<file path="config.mk">
export PLATFORM = asap7
export DESIGN_NAME = uart_to_spi_bridge
export DESIGN_NICKNAME = d
export VERILOG_FILES = /design/src/rtl/uart_to_spi_bridge.sv
export SDC_FILE = /design/constraint.sdc
export NUM_CORES = 1
export LEC_CHECK = 0
export BUFFER_PORTS_ARGS = -buffer_cell BUFx2_ASAP7_75t_R
export CAP_MARGIN = 30
export CELL_PAD_IN_SITES_DETAIL_PLACEMENT = 1
export CELL_PAD_IN_SITES_GLOBAL_PLACEMENT = 1
export CORE_MARGIN = 2
export CORE_UTILIZATION = 52
export CORNER = TC
export DETAILED_ROUTE_END_ITERATION = 8
export PLACE_DENSITY = 0.9
export RECOVER_POWER = 25
export SLEW_MARGIN = 5
export SYNTH_ARGS = -nofsm -noshare
export SYNTH_HDL_FRONTEND = slang
export SYNTH_SLANG_ARGS = --single-unit
</file>
<file path="constraint.sdc">
# times in ps, capacitances in fF
create_clock -name clk -period 385 [get_ports clk]
set_input_delay 96.25 -clock clk [delete_from_list [all_inputs] [get_ports clk]]
set_output_delay 96.25 -clock clk [all_outputs]
set_load 5 [all_outputs]
</file>
<file path="src/rtl/uart_to_spi_bridge.sv">
// ============================================================================
//  Module   : uart_to_spi_bridge
//  Purpose  : Receives 8N1 UART bytes and re-sends each one as an 8-bit
//             SPI mode-0 write (MSB first). Write-only, no flow control.
//  Options  : `define UART_FRAMING_CHECK_EN to drop bytes with a bad stop bit
//  Revision : 1.0 - initial release
// ============================================================================
`timescale 1ns/1ps
`default_nettype none

module uart_to_spi_bridge #(
    parameter int CLKS_PER_BIT    = 10416,
    parameter int SPI_HALF_PERIOD = 50
) (
    input  logic clk,
    input  logic rst_n,
    input  logic rx,
    output logic sclk,
    output logic mosi,
    output logic cs_n,
    output logic done
);

    localparam int CNT_W = $clog2(CLKS_PER_BIT + 1);
    localparam int SPI_W = $clog2(SPI_HALF_PERIOD + 1);
    localparam logic [CNT_W-1:0] C_HALF_LAST = CNT_W'(CLKS_PER_BIT / 2 - 1);
    localparam logic [CNT_W-1:0] C_BIT_LAST  = CNT_W'(CLKS_PER_BIT - 1);
    localparam logic [SPI_W-1:0] C_SPI_LAST  = SPI_W'(SPI_HALF_PERIOD - 1);

    typedef enum logic [2:0] {
        U_IDLE    = 3'd0,
        U_START   = 3'd1,
        U_DATA    = 3'd2,
        U_STOP    = 3'd3,
        U_RECOVER = 3'd4   // waits for line idle after a framing error
    } uart_state_t;

    typedef enum logic [1:0] {
        S_IDLE   = 2'd0,
        S_SHIFT  = 2'd1,
        S_FINISH = 2'd2
    } spi_state_t;

    logic             rx_meta_q, rx_sync_q;
    uart_state_t      ustate_q;
    logic [CNT_W-1:0] ucnt_q;
    logic [2:0]       ubit_q;
    logic [7:0]       rxsh_q;
    logic [7:0]       rx_byte_q;
    logic             rx_valid_q;

    spi_state_t       sstate_q;
    logic             pend_q;
    logic [7:0]       pend_byte_q;
    logic [7:0]       sh_q;
    logic [SPI_W-1:0] hcnt_q;
    logic [3:0]       edge_q;
    logic             sclk_q, mosi_q, cs_n_q, done_q;

    // Two-flop synchronizer for the asynchronous serial line
    always_ff @(posedge clk or negedge rst_n) begin
        if (!rst_n) begin
            rx_meta_q <= 1'b1;
            rx_sync_q <= 1'b1;
        end else begin
            rx_meta_q <= rx;
            rx_sync_q <= rx_meta_q;
        end
    end

    // UART receiver: mid-bit sampling, LSB first, one-cycle valid on completion
    always_ff @(posedge clk or negedge rst_n) begin
        if (!rst_n) begin
            ustate_q   <= U_IDLE;
            ucnt_q     <= '0;
            ubit_q     <= '0;
            rxsh_q     <= '0;
            rx_byte_q  <= '0;
            rx_valid_q <= 1'b0;
        end else begin
            rx_valid_q <= 1'b0;
            case (ustate_q)
                U_IDLE: begin
                    ucnt_q <= '0;
                    if (!rx_sync_q) ustate_q <= U_START;
                end
                U_START: begin
                    if (ucnt_q == C_HALF_LAST) begin
                        ucnt_q   <= '0;
                        ubit_q   <= '0;
                        // A line already back high mid-start-bit is a glitch
                        ustate_q <= rx_sync_q ? U_IDLE : U_DATA;
                    end else begin
                        ucnt_q <= ucnt_q + 1'b1;
                    end
                end
                U_DATA: begin
                    if (ucnt_q == C_BIT_LAST) begin
                        ucnt_q <= '0;
                        rxsh_q <= {rx_sync_q, rxsh_q[7:1]};
                        ubit_q <= ubit_q + 1'b1;
                        if (ubit_q == 3'd7) ustate_q <= U_STOP;
                    end else begin
                        ucnt_q <= ucnt_q + 1'b1;
                    end
                end
                U_STOP: begin
                    if (ucnt_q == C_BIT_LAST) begin
                        ucnt_q <= '0;
`ifdef UART_FRAMING_CHECK_EN
                        if (rx_sync_q) begin
                            rx_byte_q  <= rxsh_q;
                            rx_valid_q <= 1'b1;
                            ustate_q   <= U_IDLE;
                        end else begin
                            ustate_q   <= U_RECOVER;
                        end
`else
                        rx_byte_q  <= rxsh_q;
                        rx_valid_q <= 1'b1;
                        ustate_q   <= U_IDLE;
`endif
                    end else begin
                        ucnt_q <= ucnt_q + 1'b1;
                    end
                end
                U_RECOVER: begin
                    if (rx_sync_q) ustate_q <= U_IDLE;
                end
                default: ustate_q <= U_IDLE;
            endcase
        end
    end

    // SPI master plus pending-byte holding register (newest byte wins)
    always_ff @(posedge clk or negedge rst_n) begin
        if (!rst_n) begin
            sstate_q    <= S_IDLE;
            pend_q      <= 1'b0;
            pend_byte_q <= '0;
            sh_q        <= '0;
            hcnt_q      <= '0;
            edge_q      <= '0;
            sclk_q      <= 1'b0;
            mosi_q      <= 1'b0;
            cs_n_q      <= 1'b1;
            done_q      <= 1'b0;
        end else begin
            done_q <= 1'b0;
            case (sstate_q)
                S_IDLE: begin
                    if (pend_q) begin
                        sh_q     <= pend_byte_q;
                        mosi_q   <= pend_byte_q[7];
                        cs_n_q   <= 1'b0;
                        hcnt_q   <= '0;
                        edge_q   <= '0;
                        sstate_q <= S_SHIFT;
                    end
                end
                S_SHIFT: begin
                    if (hcnt_q == C_SPI_LAST) begin
                        hcnt_q <= '0;
                        sclk_q <= ~sclk_q;
                        edge_q <= edge_q + 1'b1;
                        // Falling edge (sclk currently high): present next bit,
                        // except on the final falling edge which ends the frame
                        if (sclk_q && (edge_q != 4'd15)) begin
                            sh_q   <= {sh_q[6:0], 1'b0};
                            mosi_q <= sh_q[6];
                        end
                        if (edge_q == 4'd15) sstate_q <= S_FINISH;
                    end else begin
                        hcnt_q <= hcnt_q + 1'b1;
                    end
                end
                S_FINISH: begin
                    cs_n_q   <= 1'b1;
                    sclk_q   <= 1'b0;
                    mosi_q   <= 1'b0;
                    done_q   <= 1'b1;
                    sstate_q <= S_IDLE;
                end
                default: sstate_q <= S_IDLE;
            endcase

            // A freshly received byte takes priority over the consume-clear
            if (rx_valid_q) begin
                pend_q      <= 1'b1;
                pend_byte_q <= rx_byte_q;
            end else if ((sstate_q == S_IDLE) && pend_q) begin
                pend_q <= 1'b0;
            end
        end
    end

    assign sclk = sclk_q;
    assign mosi = mosi_q;
    assign cs_n = cs_n_q;
    assign done = done_q;

endmodule

`default_nettype wire

</file>
After elaboration in Yosys (flattened, before gate mapping)

Cells that the tools add are included.

Logic and storage cells: 109
Flip-flop bits (word level): 71

Add/sub/neg operators: 4
Equal/unequal tests: 22
Mux-type cells: 41
Bitwise logic cells: 1
Reductions and logical operators: 23

Operators with widths:

| operator              | count |
|---|---|
| $pmux 14 s3           | 1 |
| $mux 14               | 2 |
| $mux 3                | 8 |
| $mux 7                | 3 |
| $ne 2x2->1 const B    | 10 |
| $pmux 3 s5            | 1 |
| $add 14x1->14 const B | 1 |
| $eq 14x13->1 const B  | 1 |
| $eq 14x14->1 const B  | 1 |
| $pmux 7 s2            | 1 |
| $mux 6                | 2 |
| $pmux 6 s2            | 1 |
| $mux 1                | 10 |
| $reduce_and 2->1      | 5 |
| $reduce_bool 2->1     | 5 |
| $reduce_and 3->1      | 3 |
| $mux 2                | 4 |
| $mux 4                | 2 |
| $pmux 4 s2            | 1 |
| $reduce_and 4->1      | 2 |
| $add 6x1->6 const B   | 1 |
| $eq 3x2->1 const B    | 2 |
| $eq 3x3->1 const B    | 2 |
| $eq 6x6->1 const B    | 1 |
| 18 further kinds      | 21 |

Depth between registers and ports, before layout

Gate-level depths: netlist (run 1).

Word-level depth: 5
Depth in mapped cells: 8
Depth with buffers taken out: 5

Worst setup path after synthesis (run 1)

OpenSTA, ideal clock, no wires.

Path kind: register to register
From: register ucnt_q[0]
To: register ubit_q[2]
Stages on the path, launching flop included: 8
Path slack: 83.3 ps
Data arrival time: 273.2 ps
Cell sequence: DFFASRHQNx1 > OR3x2 > OR2x2 > BUFx6f > OR5x1 > BUFx6f > AO21x1 > OAI21x1

Longest elaborated chain between the ends: 3
Elaborated cells on any way between the ends: 5

Ends and longest elaborated chain:

| item                                         | RTL line | RTL |
|---|---|---|
| from (decl)                                  | 46       | `logic [CNT_W-1:0] ucnt_q;` |
| from (signal assigned)                       | 94       | `ucnt_q <= ucnt_q + 1'b1;` |
| from (signal assigned)                       | 104      | `ucnt_q <= ucnt_q + 1'b1;` |
| from (signal assigned)                       | 124      | `ucnt_q <= ucnt_q + 1'b1;` |
| $eq 14x14->1 or $eq 14x13->1 (tied branches) | 98, 88   |  |
| $ne 2x2->1 (no source line)                  | n/a      |  |
| $reduce_and 3->1 (no source line) *          | n/a      |  |
| to (signal assigned)                         | 101      | `ubit_q <= ubit_q + 1'b1;` |
| to (decl)                                    | 47       | `logic [2:0] ubit_q;` |

Mark *: on every way between the ends. The rest lies on a longest branch, timed or not.
A chain may end at the register's enable or synchronous reset.

Worst setup path in the final report (run 1)

From: register ucnt_q[0]
To: register rxsh_q[1]

Longest elaborated chain between the ends: 2

Ends and longest elaborated chain:

| item                              | RTL line | RTL |
|---|---|---|
| $eq 14x14->1                      | 98       | `if (ucnt_q == C_BIT_LAST) begin` |
| $reduce_and 2->1 (no source line) | n/a      |  |
| to (signal assigned)              | 100      | `rxsh_q <= {rx_sync_q, rxsh_q[7:1]};` |
| to (decl)                         | 48       | `logic [7:0] rxsh_q;` |

Every way passes these cells.

==> results.py, run 1 <==
metrics = {
    "yosys": {
        "syn_area_per_cell_um2": 0.156,
        "synth_top_cell_area_share_pct": 53.2,
        "synthTopCellsByArea": "DFFASRHQNx1 53%, NAND2x1 5.1%, OA21x2 4.3%",
        "seq_area_frac_synth_pct": 53.2,
        "ys_seq_elements": 70,
        "yosys_warnings": 1,
        "synthesis.area_um2": 49.9,
        "postSynthCellCount": 319,
        "synthTopCellsByCount": "70 x DFFASRHQNx1, 32 x INVx1, 29 x NAND2x1",
        "ys.flop_type": "DFFASRHQNx1",
        "yosysMostFrequentCell": "DFFASRHQNx1",
        "yosysUniqueCellTypes": 31,
        "async_reset_ff_share_pct": 100,
        "synth_largest_area_cell": "DFFASRHQNx1",
    },
    "floorplan": {
        "dieArea_um2": 190,
        "die_h_um": 13.8,
        "initial_core_util_pct": 54.3,
        "rows": 35,
        "ios": 7,
        "core_region_area_um2": 91.9,
        "dieWidth_um": 13.8,
    },
    "drt": {
        "vias_per_cell": 6.67,
        "vias": 3177,
        "wire_per_inst_um": 1.76,
        "drc_errors": 0,
        "drt-total-wl_um": 839,
        "first_pass_iters": 4,
        "ant_nets": 0,
        "drtIter0Drc": 104,
    },
    "clocking": {
        "clkTransAtPathRegs_ps": 39,
        "cts_buffers": 9,
        "cts_tree": "done",
        "cts_setup_buffers": 0,
        "cts_hold_buf": 0,
        "insertion_delay_ps": 66,
        "cts_sinks": 70,
        "htree_levels": 3,
        "cts_resized": 0,
        "clockBufferDepth": 2,
        "cts_root_buffer": "BUFx2",
    },
    "status": {
        "status": "finished, final reports clean",
    },
    "timing": {
        "hold_violations": 0,
        "setup-violations-final": 0,
        "finalCritPeriodShare_pct": 87.9,
        "worst_pin_slew_ps": 153,
        "fmax_mhz": 2960,
        "skew_ps": 6.68,
        "setup_ws_ps": 46.7,
        "relSlewSlack_pct": 52.3,
        "tns_ps": 0,
        "rsz0062_at_grt": "no",
        "report.final.slew_viol_count": 0,
        "min_period_ps": 338,
    },
    "worst_setup_path": {
        "cp.arrival_ps": 387,
        "critPathRequiredTime_ps": 434,
        "critPathKind": "reg -> reg",
        "worstPathCellList": "OR3x2, OR2x2, OR5x1, BUFx3, NAND2x1, OA21x2",
        "setup.worst_path.end_class": "flip-flop",
        "cp_slowest_cell": "DFFASRHQNx1",
        "timing.critical_path.buf_inv": 1,
        "cpPeakStageDelay_ps": 80,
        "cpLargestDelayFamily": "simple AND/OR/NAND/NOR gates",
        "cp_max_fo": 16,
        "startpoint_type": "flip-flop",
    },
    "pwr": {
        "p_switching_mw": 0.0935,
        "p_seq_share_pct": 46.9,
        "peakVddDrop_uv": 1240,
        "p_leak_nw": 40.7,
        "intPower_mw": 0.160,
        "combPwrFrac_pct": 4.1,
        "p_sw_share_pct": 36.9,
        "p_per_area_mw_per_mm2": 4500,
        "clock_power_share_pct": 49.0,
    },
    "hold_path": {
        "hold_class": "in -> reg",
    },
    "grt": {
        "gr-max-usage-layer": "M2",
        "grt_max_degree": 34,
        "grt_remaining_overflow": 0,
        "grtUsagem2_pct": 12.3,
        "grt_pass1_vias": 3000,
        "gr-usage-all-layers_pct": 5.55,
        "grt_pass1_wl_um": 1430,
        "m4_usage_pct": 1.58,
        "globalRoutem3Util_pct": 11.8,
    },
    "final_layout": {
        "post_route_cells_drive_above_1_share_pct": 22.2,
        "filler_cell_count": 645,
        "insertedDiodeCount": 0,
        "nets": 404,
        "area_delta_synth_final_pct": 12.8,
    },
    "place": {
        "gp_congestion": 0.524,
        "post-place-ws_ps": 55.8,
        "dp_hpwl_um": 626,
        "port_buffers": 6,
    },
    "job": {
        "drv_cap": 0,
    },
}
## sequential cells by signal, indices dropped and copies added (netlist names)
signal,count
hcnt_q,6
rxsh_q,8
rx_valid_q,1
done,1
edge_q,4
ubit_q,3
sstate_q,2
ucnt_q,14
rx_byte_q,8
pend_byte_q,8
pend_q,1
mosi,1
cs_n,1
sclk,1
ustate_q,2
sh_q,7
rx_meta_q,1
rx_sync_q,1
## power groups by stage
stage               Combinational [mW]  Clock, mW  Sequential [mW]
floorplan                      0.00493          0            0.124
finish                          0.0105      0.124            0.119
CTS                             0.0103      0.125            0.119
global route                    0.0114      0.133            0.119
global placement                0.0101          0            0.124
detailed placement              0.0103          0            0.124
## cell usage in the layout, fill, tap and decap left out, types with 5 or more instances in the layout
master,count
OR2x2,6
BUFx3,6
INVx1,32
BUFx2,16
OAI21x1,17
OA21x2,21
OR5x1,5
AO21x1,17
TIEHIx1,70
XOR2x2,5
NOR2x1,6
AND3x1,16
OR4x1,10
OR3x1,19
DFFASRHQNx1,70
NAND2x1,29
AND2x2,19
AOI21x1,14
## cells by family (layout without fill, tap and decap cells)
family	Yosys count	count (layout)	share of synthesized area [%]
buf+inv	44	62	5.08
other cells	1	70	0.0877
xor+xnor	8	8	2.57
compound gates	81	81	17.9
simple gates	115	115	21.2
flops	70	70	53.2
## worst reg2reg max path, stage by stage, from the launching register on
cell and delay (ps):
DFFASRHQNx1 80, OR3x2 50, OR2x2 40, OR5x1 65, BUFx3 43, NAND2x1 20, OA21x2 23
## layer usage
metal	vias up	wire length, µm
M1	1184	-
M2	1828	327
M3	152	443
M4	13	57
M5	0	9
M6	0	0
M7	-	0
## layout make-up
cell class,instances,area [µm²],area share (%)
clock buffers,10,0.831,1.48
clock inverters,6,0.554,0.984
inverters,33,1.46,2.59
multi-input cells,204,20.8,36.9
flip-flops and latches,70,26.5,47.1
well taps,70,2.04,3.63
tie cells,70,3.06,5.44
repair buffers,13,1.04,1.84
## worst paths after layout
path                                          start                      end  slack (ps)  depth (start not counted)
worst min register to register  rx_meta_q$_DFF_PN1_      rx_sync_q$_DFF_PN1_          41                          1
worst min-delay path                             rx      rx_meta_q$_DFF_PN1_          25                          1
min in group asynchronous                     rst_n    rxsh_q[5]$_DFFE_PN0P_          52                          1
max in group asynchronous                     rst_n  ustate_q[0]$_DFFE_PN0P_         234                          2
worst max-delay path            ucnt_q[0]$_DFF_PN0_    rxsh_q[1]$_DFFE_PN0P_          47                          6
worst max register to register  ucnt_q[0]$_DFF_PN0_    rxsh_q[1]$_DFFE_PN0P_          47                          6
## through the flow
stage | utilization, % | hold WS (ps) | power [mW] | instance area (µm²) | cells
floorplan | - | 46.6 | 0.129 | 52.9 | 388
global placement | 59.8 | 48.4 | 0.134 | 54.9 | 460
detailed placement | 59.8 | 50.2 | 0.134 | 54.9 | 460
CTS | 61.3 | 24.4 | 0.255 | 56.3 | 476
global route | 61.3 | 18.5 | 0.263 | 56.3 | 476
finish | 61.3 | 24.7 | 0.254 | 56.3 | 476
No activity file was read; power rests on OpenSTA's default activity.
==> run 2, diff against run 1 <==
- CORE_UTILIZATION: 52 -> 53
- CTS_BUF_LIST: not set -> BUFx4_ASAP7_75t_R
- PLACE_DENSITY: 0.9 -> 0.92
==> run 2 against run 1 <==
Compared with the run above: clock power grew 6%; combinational power about the same; clock skew fell by 2.5 ps; critical path type unchanged; critical endpoint is now rxsh_q[0]$_DFFE_PN0P_.
==> results.py, run 2 (synthesized netlist as in run 1, its figures left out) <==
metrics = {
    "status": {
        "status": "finished, final reports clean",
    },
    "clocking": {
        "clockBufferDepth": 2,
        "cts_setup_buffers": 0,
        "cts_hold_buf": 0,
        "clkTransAtPathRegs_ps": 24,
        "htree_levels": 3,
        "insertion_delay_ps": 63,
        "cts_resized": 0,
        "cts_root_buffer": "BUFx4",
        "cts_buffers": 9,
        "cts_sinks": 70,
        "cts_tree": "done",
    },
    "drt": {
        "vias": 3144,
        "drt-total-wl_um": 862,
        "drc_errors": 0,
        "vias_per_cell": 6.61,
        "route.m3.wl_um": 459,
        "wirelength_m2_um": 336,
        "drtIter0Drc": 77,
        "wire_per_inst_um": 1.81,
        "m4_length_um": 51,
        "ant_nets": 0,
        "first_pass_iters": 2,
    },
    "pwr": {
        "p_leak_nw": 40.8,
        "p_seq_share_pct": 45.6,
        "p_per_area_mw_per_mm2": 4660,
        "combPwrFrac_pct": 4.0,
        "intPower_mw": 0.173,
        "p_switching_mw": 0.0894,
        "total_power_mw": 0.262,
        "clock_power_share_pct": 50.4,
        "peakVddDrop_uv": 1740,
        "p_sw_share_pct": 34.1,
    },
    "final_layout": {
        "post_route_cells_drive_above_1_share_pct": 22.2,
        "filler_cell_count": 649,
        "nets": 404,
        "seqCellArea_um2": 26.5,
        "area_delta_synth_final_pct": 13.0,
        "regMostFlops": "ucnt_q",
        "final_cell_mix": "70 x DFFASRHQNx1, 70 x TIEHIx1, 32 x INVx1",
        "largest_reg_flops": 14,
        "insertedDiodeCount": 0,
        "multi_input_area_um2": 20.8,
    },
    "grt": {
        "gr-usage-all-layers_pct": 5.79,
        "grt_pass1_wl_um": 1470,
        "grt_remaining_overflow": 0,
        "grt_max_degree": 29,
        "grt_pass1_vias": 3009,
    },
    "timing": {
        "rsz0062_at_grt": "no",
        "hold_violations": 0,
        "finalCritPeriodShare_pct": 87.8,
        "worst_pin_slew_ps": 132,
        "setup-violations-final": 0,
        "min_period_ps": 338,
        "fmax_mhz": 2960,
        "relSlewSlack_pct": 58.9,
        "report.final.slew_viol_count": 0,
        "skew_ps": 4.23,
        "tns_ps": 0,
    },
    "worst_setup_path": {
        "critPathKind": "reg -> reg",
        "cp.arrival_ps": 383,
        "ff2ff_setup_slack_ps": 47,
        "startpoint_type": "flip-flop",
        "cpLargestDelayFamily": "simple AND/OR/NAND/NOR gates",
        "cp_slowest_cell": "DFFASRHQNx1",
        "setup.worst_path.end_class": "flip-flop",
        "cpPeakStageDelay_ps": 79,
        "worstPathCellList": "NAND2x1, OR5x1, OR5x1, BUFx3, NAND2x1, OA21x2",
        "cp_max_fo": 16,
        "reg2regPathDepth": 6,
        "cp_num_cells": 6,
        "timing.critical_path.buf_inv": 1,
        "critPathRequiredTime_ps": 431,
    },
    "hold_path": {
        "hold_class": "in -> reg",
        "holdPathStages": 1,
    },
    "place": {
        "gp_congestion": 0.517,
        "dp_hpwl_um": 634,
        "port_buffers": 6,
    },
    "floorplan": {
        "initial_core_util_pct": 54.9,
        "dieArea_um2": 188,
        "dieWidth_um": 13.7,
        "ios": 7,
        "rows": 35,
        "die_h_um": 13.7,
        "core_region_area_um2": 90.8,
    },
    "job": {
        "drv_cap": 0,
    },
}
[run 2: cell types whose count changed in the layout (fill, tap and decap cells not counted)]
cell   delta
BUFx3     -1
INVx2     +2
BUFx8     -1
INVx4     -1
BUFx4    +10
INVx6     -2
INVx5     +1
BUFx2     -8
[run 2: power groups by stage]
stage	Sequential, mW	Combinational (mW)	Clock (mW)
final	0.120	0.0104	0.132
after global routing	0.120	0.0115	0.140
after CTS	0.120	0.0102	0.134
after detailed placement	0.124	0.0102	0
after global placement	0.124	0.0101	0
after floorplan	0.124	0.00493	0
[run 2: metal layers]
layer | up-vias | track usage, % | part of all wire, %
M2 | 1823 | 12.8 | 39
M3 | 123 | 12.1 | 53
M1 | 1184 | - | -
M4 | 14 | 1.36 | 5.9
M6 | 0 | 0 | 0
M5 | 0 | 1.77 | 1.7
M7 | - | 0 | 0
[run 2: worst paths after layout]
path | to | startpoint
max reg2reg | rxsh_q[0]$_DFFE_PN0P_ | ucnt_q[8]$_DFF_PN0_
min | rx_meta_q$_DFF_PN1_ | rx
min reg2reg | rx_sync_q$_DFF_PN1_ | rx_meta_q$_DFF_PN1_
max in group asynchronous | ucnt_q[0]$_DFF_PN0_ | rst_n
max | rxsh_q[0]$_DFFE_PN0P_ | ucnt_q[8]$_DFF_PN0_
min in group asynchronous | mosi$_DFFE_PN0P_ | rst_n
[run 2: worst register-to-register path, stage delays in order (launching register included)]
cell and delay (ps):
DFFASRHQNx1 79, NAND2x1 24, OR5x1 64, OR5x1 67
BUFx3 44, NAND2x1 20, OA21x2 24
[run 2: per-stage QoR]
step / hold WS (ps) / setup slack (ps) / util (%) / area (µm²) / std cells
after detailed placement: 49.2 / 56.7 / 60.5 / 54.9 / 460
after global routing: 26.6 / 39.6 / 62.1 / 56.4 / 476
final: 30.8 / 47.2 / 62.1 / 56.4 / 476
after global placement: 47.7 / 65.5 / 60.5 / 54.9 / 460
after floorplan: 46.6 / 83.3 / - / 52.9 / 388
after CTS: 30.4 / 50.7 / 62.1 / 56.4 / 476
[run 2: area by class of cell]
cell class,instances,share of cell area (%)
multi-input combinational,204,36.9
timing repair buffer,13,1.81
sequential,70,47.1
clock inverter,6,0.802
inverter,33,2.59
tap,70,3.62
clock buffer,10,1.81
tie,70,5.43
